===== src/rtl/rob_alloc.sv =====
// ROB slot allocator: tail/head pointers, occupancy count and RUN/FLUSH control.
// Optional statistics outputs are enabled with the ROB_ALLOC_STATS_EN macro.
module rob_alloc #(
  parameter int ROB_SLOTS    = 16,
  parameter int ROB_IDX_BITS = 4
) (
  input  logic                    clk,
  input  logic                    rst,
  input  logic                    clear_i,
  input  logic                    alloc_req_i,
  output logic                    alloc_gnt_o,
  output logic [ROB_IDX_BITS-1:0] alloc_idx_o,
  input  logic                    retire_i,
  input  logic [ROB_IDX_BITS-1:0] retire_idx_i,
  input  logic                    except_i,
  output logic                    stall_o,
  output logic [ROB_IDX_BITS:0]   count_o,
  output logic                    full_o,
  output logic                    empty_o,
`ifdef ROB_ALLOC_STATS_EN
  output logic [ROB_IDX_BITS:0]   hi_water_o,
  output logic [31:0]             full_cycles_o,
`endif
  output logic                    err_order_o
);

  typedef enum logic [0:0] {
    ST_RUN   = 1'b0,
    ST_FLUSH = 1'b1
  } state_e;

  localparam logic [ROB_IDX_BITS:0]   CNT_FULL_C = (ROB_IDX_BITS+1)'(ROB_SLOTS);
  localparam logic [ROB_IDX_BITS:0]   CNT_ZERO_C = {(ROB_IDX_BITS+1){1'b0}};
  localparam logic [ROB_IDX_BITS:0]   CNT_ONE_C  = (ROB_IDX_BITS+1)'(1);
  localparam logic [ROB_IDX_BITS-1:0] IDX_ZERO_C = {ROB_IDX_BITS{1'b0}};
  localparam logic [ROB_IDX_BITS-1:0] IDX_ONE_C  = ROB_IDX_BITS'(1);

  state_e                  state_q, state_d;
  logic [ROB_IDX_BITS-1:0] head_q, head_d;
  logic [ROB_IDX_BITS-1:0] tail_q, tail_d;
  logic [ROB_IDX_BITS:0]   count_q, count_d;
  logic                    err_q, err_d;
  logic                    gnt_s, acc_s, flush_s, full_s;

  assign full_s = (count_q == CNT_FULL_C);

  // Next-state for the control FSM, pointers, occupancy and the sticky order error
  always_comb begin
    state_d = state_q;
    head_d  = head_q;
    tail_d  = tail_q;
    count_d = count_q;
    err_d   = err_q;
    gnt_s   = 1'b0;
    acc_s   = 1'b0;
    flush_s = 1'b0;
    case (state_q)
      ST_RUN: begin
        flush_s = clear_i | (retire_i & except_i);
        // A full ROB never grants, even when a retire frees a slot this cycle.
        gnt_s   = alloc_req_i & ~full_s & ~flush_s;
        acc_s   = retire_i & (count_q != CNT_ZERO_C);
        if (retire_i && ((count_q == CNT_ZERO_C) || (retire_idx_i != head_q))) begin
          err_d = 1'b1;
        end else begin
          err_d = err_q;
        end
        if (flush_s) begin
          state_d = ST_FLUSH;
          head_d  = IDX_ZERO_C;
          tail_d  = IDX_ZERO_C;
          count_d = CNT_ZERO_C;
        end else begin
          state_d = ST_RUN;
          if (gnt_s) begin
            tail_d = tail_q + IDX_ONE_C;
          end else begin
            tail_d = tail_q;
          end
          if (acc_s) begin
            head_d = head_q + IDX_ONE_C;
          end else begin
            head_d = head_q;
          end
          case ({gnt_s, acc_s})
            2'b10:   count_d = count_q + CNT_ONE_C;
            2'b01:   count_d = count_q - CNT_ONE_C;
            default: count_d = count_q;
          endcase
        end
      end
      ST_FLUSH: begin
        state_d = ST_RUN;
      end
      default: begin
        state_d = ST_RUN;
      end
    endcase
  end

  // Control and pointer state registers
  always_ff @(posedge clk) begin
    if (rst) begin
      state_q <= ST_RUN;
      head_q  <= IDX_ZERO_C;
      tail_q  <= IDX_ZERO_C;
      count_q <= CNT_ZERO_C;
      err_q   <= 1'b0;
    end else begin
      state_q <= state_d;
      head_q  <= head_d;
      tail_q  <= tail_d;
      count_q <= count_d;
      err_q   <= err_d;
    end
  end

  assign alloc_gnt_o = gnt_s & ~rst;
  assign alloc_idx_o = tail_q;
  assign stall_o     = alloc_req_i & ~alloc_gnt_o;
  assign count_o     = count_q;
  assign full_o      = full_s;
  assign empty_o     = (count_q == CNT_ZERO_C);
  assign err_order_o = err_q;

`ifdef ROB_ALLOC_STATS_EN
  logic [ROB_IDX_BITS:0] hi_water_q, hi_water_d;
  logic [31:0]           full_cycles_q, full_cycles_d;

  // High-water mark survives flushes; full-cycle counter saturates
  always_comb begin
    hi_water_d    = hi_water_q;
    full_cycles_d = full_cycles_q;
    if (count_d > hi_water_q) begin
      hi_water_d = count_d;
    end else begin
      hi_water_d = hi_water_q;
    end
    if (alloc_req_i && full_s && (full_cycles_q != 32'hFFFF_FFFF)) begin
      full_cycles_d = full_cycles_q + 32'd1;
    end else begin
      full_cycles_d = full_cycles_q;
    end
  end

  // Statistics registers
  always_ff @(posedge clk) begin
    if (rst) begin
      hi_water_q    <= CNT_ZERO_C;
      full_cycles_q <= 32'd0;
    end else begin
      hi_water_q    <= hi_water_d;
      full_cycles_q <= full_cycles_d;
    end
  end

  assign hi_water_o    = hi_water_q;
  assign full_cycles_o = full_cycles_q;
`endif

endmodule

===== config.mk =====
export PLATFORM = asap7
export DESIGN_NAME = rob_alloc
export DESIGN_NICKNAME = d
export VERILOG_FILES = /design/src/rtl/rob_alloc.sv
export SDC_FILE = /design/constraint.sdc
export NUM_CORES = 1
export LEC_CHECK = 0
export BUFFER_PORTS_ARGS = -buffer_cell BUFx2_ASAP7_75t_R
export CORE_ASPECT_RATIO = 0.7
export CORE_UTILIZATION = 40
export CORNER = BC
export CTS_CLUSTER_SIZE = 14
export DETAILED_ROUTE_END_ITERATION = 7
export PLACE_DENSITY = 0.75
export SLEW_MARGIN = 20
export SYNTH_ARGS = -nofsm -noshare
export SYNTH_HDL_FRONTEND = slang
export SYNTH_SLANG_ARGS = --single-unit

===== constraint.sdc =====
# times in ps, capacitances in fF
create_clock -name clk -period 220 [get_ports clk]
set_input_delay 44 -clock clk [delete_from_list [all_inputs] [get_ports clk]]
set_output_delay 44 -clock clk [all_outputs]
set_load 5 [all_outputs]

# Yosys cells after proc, flatten, opt, wreduce, memory -nomap -nowiden
# Cells that the tools add are included.
word_totals:
  latchBits: 0
  input_bits: 10
  regBits: 15
  n_memories: 0
  ramBits: 0
  mem_bits_ro: 0
  output_inout_bits: 14
  word_cells: 45
op_classes:
  eq_ne: 4
  n_reduce_logical: 11
  magnitude_cmp: 0
  bitwise: 12
  n_addsub: 4
  n_mux: 9
  n_div: 0
  mul: 0
  shifts: 0
op_table:
  columns: ["operator", "n"]
  rows:
  - ["$mux W4", 4]
  - ["$pmux W5 S2", 1]
  - ["$add A4 B1 Y4 const B", 2]
  - ["$reduce_and A2 Y1", 4]
  - ["$and A1 B1 Y1", 6]
  - ["$add A5 B1 Y5 const B", 1]
  - ["$eq A5 B5 Y1 const B", 1]
  - ["$logic_not A5 Y1", 1]
  - ["$mux W5", 1]
  - ["$not A1 Y1", 5]
  - ["$reduce_bool A5 Y1", 1]
  - ["$sub A5 B1 Y5 const B", 1]
  - ["$ne A4 B4 Y1", 1]
  - ["$reduce_bool A2 Y1", 2]
  - ["$reduce_bool A3 Y1", 1]
  - ["$eq A2 B1 Y1 const B", 1]
  - ["$eq A2 B2 Y1 const B", 1]
  - ["$mux W1", 2]
  - ["$pmux W1 S2", 1]
  - ["$logic_and A1 B1 Y1", 1]
  - ["$logic_or A1 B1 Y1", 1]
  - ["$or A1 B1 Y1", 1]

# Depth between registers and ports, before layout
# Gate-level depths: netlist (run 1).
depth:
  word_depth: 8
  mapped_depth: 10
  mapped_depth_nobuf: 9

# Worst setup path before layout (run 1)
# OpenSTA, ideal clock, no wires.
synth_timing:
  kind: "reg-to-reg"
  startpoint: "register count_q[3] (netlist: count_o[3])"
  endpoint: "register count_q[3] (netlist: count_o[3])"
  required_time_ps: 210.9
  synth_period_minus_slack_ps: 259.0
  n_path_buf: 1
  setup_ps: 9.1
  path_stages_with_launch: 11
  slack_ps: -39.0
  t_arrival_ps: 249.9
  path_cell_list: "DFFHQNx1 BUFx6f AND5x2 NOR2x1 NAND2x1 MAJx2 INVx1 FAx1 OAI21x1 OA211x2 AO221x2"
synth_via:
  elab_chain_len: 7
  word_cells_on_any_way: 14
  classes_between: "2 x add/sub; 3 x eq/ne; 2 x mux; 4 x bitwise; 3 x reduce/logical"
synth_lines:
  columns: ["element", "line_no", "rtl"]
  rows:
  - ["start, declared", "41", "logic [ROB_IDX_BITS:0] count_q, count_d;"]
  - ["start signal, assigned", "113", "count_q <= count_d;"]
  - ["$eq A5 B5 Y1", "45", "assign full_s = (count_q == CNT_FULL_C);"]
  - ["$not A1 Y1", "61", "gnt_s = alloc_req_i & ~full_s & ~flush_s;"]
  - ["$and A1 B1 Y1 (2 in series)", "61", null]
  - ["$eq A2 B1 Y1 / $eq A2 B2 Y1 (equally long branches)", "85", "case ({gnt_s, acc_s})"]
  - ["$pmux W5 S2 / $reduce_bool A3 Y1 (equally long branches)", null, null]
  - ["$mux W5 / $reduce_and A2 Y1 (equally long branches)", null, null]
# Parallel ways exist; a longest one is shown, timed or not.
# A chain may end at the register's enable or synchronous reset.

# Final worst setup path (run 1)
layout_timing:
  startpoint: "register count_q[3] (netlist: count_o[3])"
  endpoint: "output port stall_o"
layout_via:
  elab_chain_len: 8
layout_lines:
  columns: ["element", "line_no", "rtl"]
  rows:
  - ["$eq A5 B5 Y1", "45", null]
  - ["$not A1 Y1", "61", null]
  - ["$and A1 B1 Y1 (2 in series)", "61", null]
  - ["$mux W1", "57", "case (state_q)"]
  - ["$and A1 B1 Y1", "118", "assign alloc_gnt_o = gnt_s & ~rst;"]
  - ["$not A1 Y1", "120", "assign stall_o = alloc_req_i & ~alloc_gnt_o;"]
  - ["$and A1 B1 Y1", "120", null]
  - ["end, declared", "16", "output logic stall_o,"]
# No other way between the ends.

==> results of run 1 <==
worst max-delay path, stage by stage (launching register included):
cell and delay, ps:
DFFHQNx1 45, AND4x2 31, BUFx6f 14, AOI211x1 16, AND3x1 20, NOR2x1 8, BUFx3 17
per-stage QoR:
stage	utilization [%]	setup slack, ps	cell area (sq um)	hold WS, ps
3_3_place_gp	53.9	-12.7	21.1	46.3
2_1_floorplan	-	-30.6	16.6	45.8
3_5_place_dp	53.9	-16.3	21.1	46.7
4_1_cts	54.9	-7.76	21.5	25.8
5_1_grt	55.5	-16.4	21.7	25.6
6_report	55.5	-9.34	21.7	26.0
layout make-up:
cell class              count  area share (%)
inverters                  18            3.77
clock buffers               4            1.35
repair buffers             54            21.2
multi-input cells          93            48.4
well taps                  38            5.11
flip-flops and latches     15            20.2
registers in the layout (all words and copies together), names as in the netlist:
register	cells
alloc_idx_o	4
count_o	5
err_order_o	1
head_q	4
state_q	1
repair_timing:
item / CTS / global route
setup buffers: 1 / 2
pin swaps: 3 / 3
hold buffers: 0 / 0
cloned: 0 / 0
resized for setup: 2 / 3
setup endpoints to repair: 4 / 6
power groups by stage:
stage | Sequential [mW] | Clock, mW | Combinational [mW]
floorplan | 0.112 | 0 | 0.0574
global placement | 0.113 | 0 | 0.0797
detailed placement | 0.113 | 0 | 0.0806
CTS | 0.109 | 0.0592 | 0.0819
global route | 0.109 | 0.0627 | 0.0868
finish | 0.109 | 0.0587 | 0.0837
Yosys cell counts (2+ instances only):
library cell,instances,area (sq um)
BUFx2,3,0.219
OA21x2,3,0.306
AND3x1,9,0.787
AO221x1,2,0.292
NAND2x1,6,0.525
AO21x1,7,0.612
AND2x2,6,0.525
AOI21x1,7,0.816
DFFHQNx1,15,4.37
AND5x1,2,0.233
OA211x2,7,0.816
NOR2x1,7,0.612
XNOR2x2,6,0.962
INVx1,17,0.744
BUFx6f,4,0.583
AND4x1,2,0.204
OAI21x1,3,0.350
OR3x1,6,0.525
OR4x1,6,0.612
final timing paths:
check                              endpoint
worst max-delay path                stall_o
worst min-delay path             count_o[0]
worst min register to register  err_order_o
worst max register to register   count_o[3]
logic make-up (layout without fill, tap and decap cells):
| logic type | Yosys count | count (layout) | synth area share (%) |
|---|---|---|---|
| compound gates | 35 | 35 | 25.8 |
| xor+xnor | 6 | 6 | 5.83 |
| buf+inv | 26 | 76 | 10.4 |
| fa+ha+maj | 2 | 2 | 2.03 |
| simple gates | 50 | 50 | 29.5 |
| flops | 15 | 15 | 26.5 |
metal layers:
metal  share of wire (%)  global-route usage (%)  vias up
M1                     -                       -      576
M2                    35                    15.4      764
M3                    48                    14.1      120
M4                    13                    2.13       18
M5                   3.5                    1.92        0
M6                     0                       0        0
M7                     0                       0        -
==> impl_metrics.json, run 1 <==
{
  "ys_seq_elements": 15,
  "syn_area_sq_um": 16.5,
  "dr_wl_m3_um": 176,
  "p_total_uw": 251,
  "status": "complete, but fails checks",
  "grt-ovfl-total": 0,
  "skew_ps": 2.85,
  "power.internal_uw": 171,
  "setup_tns_ps": -27.5,
  "end_kind": "primary output",
  "p_sw_share_pct": 31.9,
  "grt_max_degree": 12,
  "viasPerCell": 6.66,
  "clk_pin_slew_ps": 21,
  "ys_types": 35,
  "path_class": "flop to primary output",
  "wire_per_inst_um": 1.67,
  "grt_pass1_vias": 1426,
  "cts_inserted_buffers": 3,
  "io_buffers": 23,
  "dpl.cell_count": 216,
  "pwr_density_cell_nw_per_um2": 11600,
  "synthArstFlopShare_pct": 0,
  "synth_fp_nets": 145,
  "worst_pin_slew_ps": 60.9,
  "vdd_drop_max_v": 0.00291,
  "rsz0062_at_grt": "yes",
  "critPathLaunch": "count_o[3]",
  "design.core.area_sq_um": 39.1,
  "hp-start": "rst",
  "layout_common_cells": "BUFx3 (30), BUFx2 (25), INVx1 (16)",
  "switching_power_uw": 80.2,
  "syn_avg_cell_area_sq_um": 0.123,
  "hold_violations": 0,
  "fillers": 208,
  "place.detailed.hpwl_um": 297,
  "cp.required_ps": 176,
  "p_leak_nw": 15.4,
  "finalCritPeriodShare_pct": 104,
  "combinationalPowerShare_pct": 33.3,
  "regArea_sq_um": 4.37,
  "layout_setup_ws_ps": -9.34,
  "num_antenna_cells": 0,
  "multi_input_area_sq_um": 10.5,
  "dieArea_sq_um": 71.4,
  "cts_root_buffer": "BUFx2",
  "seq_area_frac_synth_pct": 26.5,
  "clockBufferDepth": 2,
  "num_vias": 1478,
  "io_pins": 24,
  "grt_pass1_wl_um": 617,
  "drv_slew": 0,
  "synth_flop_cell": "DFFHQNx1",
  "clk_latency_ps": 33,
  "timing.reg2reg.worst_path_depth": 9,
  "max-cap-violations": 0,
  "cts.sinks": 15,
  "start_util_pct": 42.3,
  "setup_violations": 4,
  "drt-total-wl_um": 370,
  "fin_cells": 222,
  "ant_nets": 0,
  "area.growth.synth_to_final_pct": 31.2,
  "cts_tree": "built",
  "htreeDepth": 1,
  "drc": 0,
  "failed_checks": "negative setup slack",
  "fp.dieH_um": 7.38,
  "num_rows": 19,
  "final_nets": 196,
  "m4_length_um": 48,
  "cp_max_fo": 3,
  "hold_depth": 2,
  "timing.rr.start": "count_o[3]",
  "finalWeightedCongestion": 0.526,
  "drt_iter0_markers": 24,
  "grt_util_all_layers_pct": 6.91,
  "hold_path.class": "input port to flop",
  "drt-m2-wl_um": 131,
  "max_freq_ghz": 4.36,
  "layout-drive-gt1-share_pct": 50.5,
  "start_kind": "flop",
  "layout_commonest_cell": "BUFx3",
  "yosysWarnings": 1,
  "pwr-share-clk_pct": 23.4,
  "syn_inst": 134,
  "drtPass1Iterations": 4,
  "worstPathArrival_ps": 185,
  "r2r_slack_ps": -9,
  "pwr-share-seq_pct": 43.3,
  "fin_crit_ps": 229,
  "die_x_um": 9.68,
  "slew_headroom_pct": 81.0
}
Power figures use the tool's default switching activity.
==> run 2: changes to the inputs <==
- CORE_UTILIZATION: 40 -> 50
- PLACE_DENSITY: 0.75 -> 0.88
==> run 2 against run 1 <==
Effect of this change:
- power is 0.52% higher
- hold slack better by 1.0 ps
- global-route usage is 1.2 points higher
- largest cell class unchanged
- utilization is 14 points higher
- combinational power is 1% higher
- the run still ends with negative setup slack unresolved
- via count is 1.0% higher
==> impl_metrics.json, run 2 (same netlist as run 1, synthesis figures left out) <==
{
  "fin_cells": 217,
  "power.internal_uw": 171,
  "layout_commonest_cell": "BUFx3",
  "finalInstanceArea_sq_um": 21.6,
  "area.growth.synth_to_final_pct": 30.7,
  "dieArea_sq_um": 60.4,
  "viasPerCell": 6.88,
  "drt_iter0_markers": 21,
  "final_nets": 195,
  "vdd_drop_max_v": 0.00304,
  "num_antenna_cells": 0,
  "num_rows": 17,
  "cts_inserted_buffers": 3,
  "drtPass1Iterations": 2,
  "status": "complete, but fails checks",
  "cp_slowest_cell": "DFFHQNx1",
  "grt_max_degree": 14,
  "hold_depth": 2,
  "place.detailed.hpwl_um": 287,
  "finalWeightedCongestion": 0.558,
  "worst_pin_slew_ps": 70.2,
  "p_sw_share_pct": 32.1,
  "design.core.area_sq_um": 31.2,
  "cts.sinks": 15,
  "ant_nets": 0,
  "grt-ovfl-total": 0,
  "clockBufferDepth": 2,
  "io_buffers": 23,
  "wire_per_inst_um": 1.83,
  "num_vias": 1493,
  "path_class": "flop to flop",
  "slew_headroom_pct": 78.1,
  "finalCritPeriodShare_pct": 106,
  "io_pins": 24,
  "layout_setup_ws_ps": -12.6,
  "cp_max_fo": 8,
  "grt_pass1_vias": 1372,
  "cts_tree": "built",
  "die_x_um": 8.87,
  "hold_violations": 0,
  "clk_latency_ps": 32,
  "pwr_density_cell_nw_per_um2": 11700,
  "drv_slew": 0,
  "cp.depth": 10,
  "hold_path.class": "input port to flop",
  "setup_tns_ps": -31.1,
  "max_freq_ghz": 4.30,
  "clk_pin_slew_ps": 19,
  "combinationalPowerShare_pct": 33.6,
  "p_total_uw": 253,
  "dpl.cell_count": 207,
  "end_kind": "flop",
  "max_stage_delay_ps": 46,
  "layout-drive-gt1-share_pct": 50.3,
  "cp_top_family": "simple AND/OR/NAND/NOR gates",
  "grt_util_all_layers_pct": 8.12,
  "cts.hold.buffers_added": 0,
  "setup_violations": 4,
  "start_kind": "flop",
  "skew_ps": 2.61,
  "drt-total-wl_um": 398,
  "p_leak_nw": 15.6,
  "switching_power_uw": 81.1,
  "rsz0062_at_grt": "yes",
  "layout_common_cells": "BUFx3 (29), BUFx2 (24), INVx1 (16)",
  "crit_buf_inv": 2,
  "start_util_pct": 52.9,
  "largest_reg_flops": 5,
  "worstPathArrival_ps": 258,
  "failed_checks": "negative setup slack",
  "cts_root_buffer": "BUFx2",
  "pwr-share-clk_pct": 23.2,
  "dp_slack_ps": -21.8,
  "cp_cell_sequence": "BUFx6f -> AND5x2 -> NOR2x2 -> NAND2x1 -> MAJx2 -> INVx2 -> FAx1 -> OR3x1 -> OA211x2 -> AO221x2",
  "pwr-share-seq_pct": 43.2,
  "drc": 0,
  "cp.required_ps": 245,
  "htreeDepth": 1,
  "timing.reg2reg.worst_path_depth": 10,
  "dpl_cell_area_sq_um": 20.4,
  "fp.dieH_um": 6.81,
  "grt_pass1_wl_um": 607,
  "max-cap-violations": 0,
  "fin_crit_ps": 233
}
==> run 2: changes by cell type in the layout (fill, tap and decap cells not counted), sizes merged <==
cell	delta
BUF	-1
==> run 2: area by class of cell <==
type                            instances  area [sq um]
Multi-Input combinational cell         93          10.5
Fill cell                             158          9.64
Timing Repair Buffer                   53          4.58
Sequential cell                        15          4.37
Tap cell                               34         0.991
Inverter                               18         0.816
Clock buffer                            4         0.292
==> run 2: path summary, 6_finish.rpt <==
path,startpoint,endpoint,slack (ps)
setup / recovery,count_o[0],count_o[3],-13
hold / removal,rst,count_o[0],27
hold reg to reg,err_order_o,err_order_o,47
setup reg to reg,count_o[0],count_o[3],-13
==> run 2: metrics by stage <==
| step | utilization, % | hold slack [ps] |
|---|---|---|
| final | 69.1 | 27.0 |
| after global routing | 69.1 | 26.5 |
| after global placement | 65.5 | 46.4 |
| after CTS | 67.5 | 26.3 |
| after floorplan | - | 45.8 |
| after detailed placement | 65.5 | 46.5 |
==> run 2: power groups by stage <==
stage | clock, mW | sequential [mW] | combinational, mW
floorplan | 0 | 0.112 | 0.0574
global placement | 0 | 0.113 | 0.0750
detailed placement | 0 | 0.113 | 0.0762
CTS | 0.0580 | 0.109 | 0.0796
global route | 0.0619 | 0.109 | 0.0874
finish | 0.0586 | 0.109 | 0.0848
==> run 2: repair_timing <==
item,in CTS,in global routing
resized for setup,3,7
setup buffers,3,4
endpoints found under the setup margin,4,5
pin swaps,2,1
==> run 2: metal layers <==
metal / wire, um / track usage, % / part of all wire (%)
M7: 0 / 0 / 0
M6: 0 / 0 / 0
M5: 13 / 2.24 / 3.3
M4: 49 / 3.16 / 12
M3: 185 / 16.2 / 46
M2: 149 / 17.8 / 37
==> run 3: changes to the inputs <==
- SETUP_SLACK_MARGIN: not set -> 10.0
- TNS_END_PERCENT: not set -> 20
==> run 3 against run 2 <==
Effect of this change:
- the run still ends with negative setup slack unresolved
- maximum frequency barely moved
- power rose by 22%
- count of clock-buffer cells in the layout did not move
- hold slack got worse by 2.7 ps
- non-clock buffer count fell by 3
- largest cell class unchanged
==> impl_metrics.json, run 3 (same netlist as run 1, synthesis figures left out) <==
{
  "ant_nets": 0,
  "final_nets": 192,
  "design.core.area_sq_um": 31.2,
  "grt_max_degree": 13,
  "cts.sinks": 15,
  "grt_util_all_layers_pct": 9.02,
  "drtPass1Iterations": 4,
  "io_buffers": 23,
  "end_kind": "flop",
  "skew_ps": 2.64,
  "path_class": "flop to flop",
  "p_leak_nw": 15.4,
  "num_vias": 1476,
  "vdd_drop_max_v": 0.00501,
  "layout_commonest_cell": "BUFx3",
  "cp_top_family": "compound AO/OA/AOI/OAI gates",
  "cts_inserted_buffers": 3,
  "hold_path.class": "input port to flop",
  "drt-total-wl_um": 408,
  "dieArea_sq_um": 60.4,
  "io_pins": 24,
  "fp.dieH_um": 6.81,
  "cts_root_buffer": "BUFx2",
  "area.growth.synth_to_final_pct": 30.5,
  "drc": 0,
  "max_freq_ghz": 4.30,
  "fin_crit_ps": 233,
  "grt_pass1_vias": 1408,
  "setup_violations": 5,
  "setup_tns_ps": -29.5,
  "cp_cell_sequence": "AND4x2 -> AO211x2 -> NAND2x1 -> MAJx2 -> INVx2 -> FAx1 -> OR3x1 -> OA211x2 -> AO221x2",
  "max-cap-violations": 0,
  "worstPathArrival_ps": 266,
  "layout_common_cells": "BUFx3 (29), BUFx2 (23), INVx1 (16)",
  "clk_pin_slew_ps": 24,
  "num_antenna_cells": 0,
  "cp_slowest_cell": "DFFHQNx1",
  "finalWeightedCongestion": 0.558,
  "cts_tree": "built",
  "rsz0062_at_grt": "yes",
  "dpl.cell_count": 208,
  "layout-drive-gt1-share_pct": 50.0,
  "layout_setup_ws_ps": -12.5,
  "status": "complete, but fails checks",
  "crit_buf_inv": 1,
  "htreeDepth": 1,
  "dpl_cell_area_sq_um": 20.6,
  "drt_iter0_markers": 35,
  "dp_slack_ps": -23.3,
  "cp_max_fo": 4,
  "num_rows": 17,
  "finalCritPeriodShare_pct": 106,
  "viasPerCell": 6.90,
  "drv_slew": 0,
  "place.detailed.hpwl_um": 307,
  "pwr_density_cell_nw_per_um2": 14300,
  "finalInstanceArea_sq_um": 21.6,
  "cp.required_ps": 253,
  "clk_latency_ps": 33,
  "failed_checks": "negative setup slack",
  "hold_violations": 0,
  "die_x_um": 8.87,
  "fillers": 154,
  "max_stage_delay_ps": 44,
  "start_util_pct": 52.9,
  "worst_pin_slew_ps": 69.4,
  "clockBufferDepth": 2,
  "grt-ovfl-total": 0,
  "wire_per_inst_um": 1.91,
  "hold_ws_ps": 24.3,
  "start_kind": "flop",
  "slew_headroom_pct": 78.3,
  "r2r_slack_ps": -13,
  "grt_pass1_wl_um": 668,
  "fin_cells": 214,
  "largest_reg_flops": 5
}
-- run 3: cell types whose count changed in the layout (fill, tap and decap cells not counted), sizes merged --
cell  previous run  this run
BUF             57        54
-- run 3: per-layer routing --
layer / vias up / routed length [um] / GRT usage, % / part of all wire, %
M4: 17 / 56 / 3.30 / 14
M3: 105 / 191 / 18.8 / 47
M7: - / 0 / 0 / 0
M6: 0 / 0 / 0 / 0
M1: 568 / - / - / -
M5: 0 / 11 / 2.01 / 2.7
M2: 786 / 149 / 19.6 / 37
-- run 3: report_power, final --
group | switching (mW) | internal, mW
Sequential | 0.00336 | 0.106
Combinational | 0.0427 | 0.0389
Clock | 0.0392 | 0.0786
Total | 0.0852 | 0.223
-- run 3: cell type report --
class	count	area [sq um]	share of cell area [%]
inverter	18	0.816	3.79
clock buffer	4	0.656	3.04
tap	34	0.991	4.60
multi-input combinational	93	10.6	49.1
timing repair buffer	50	4.14	19.2
sequential	15	4.37	20.3
-- run 3: final timing paths --
path	from	endpoint	depth (start not counted)
max	count_o[1]	count_o[3]	9
min	rst	alloc_idx_o[3]	2
max reg2reg	count_o[1]	count_o[3]	9
min reg2reg	err_order_o	err_order_o	2
-- run 3: what timing repair did --
item                       in CTS  in global routing
gates resized for setup         2                  3
hold buffers                    0                  0
setup endpoints to repair       7                 12
setup buffers                   2                  0
pin swaps                       3                  0
-- run 3: through the flow --
stage	power (mW)	utilization, %
after floorplan	0.169	-
after global placement	0.189	65.9
after detailed placement	0.191	65.9
after CTS	0.308	68.9
after global routing	0.315	69.0
final	0.308	69.0
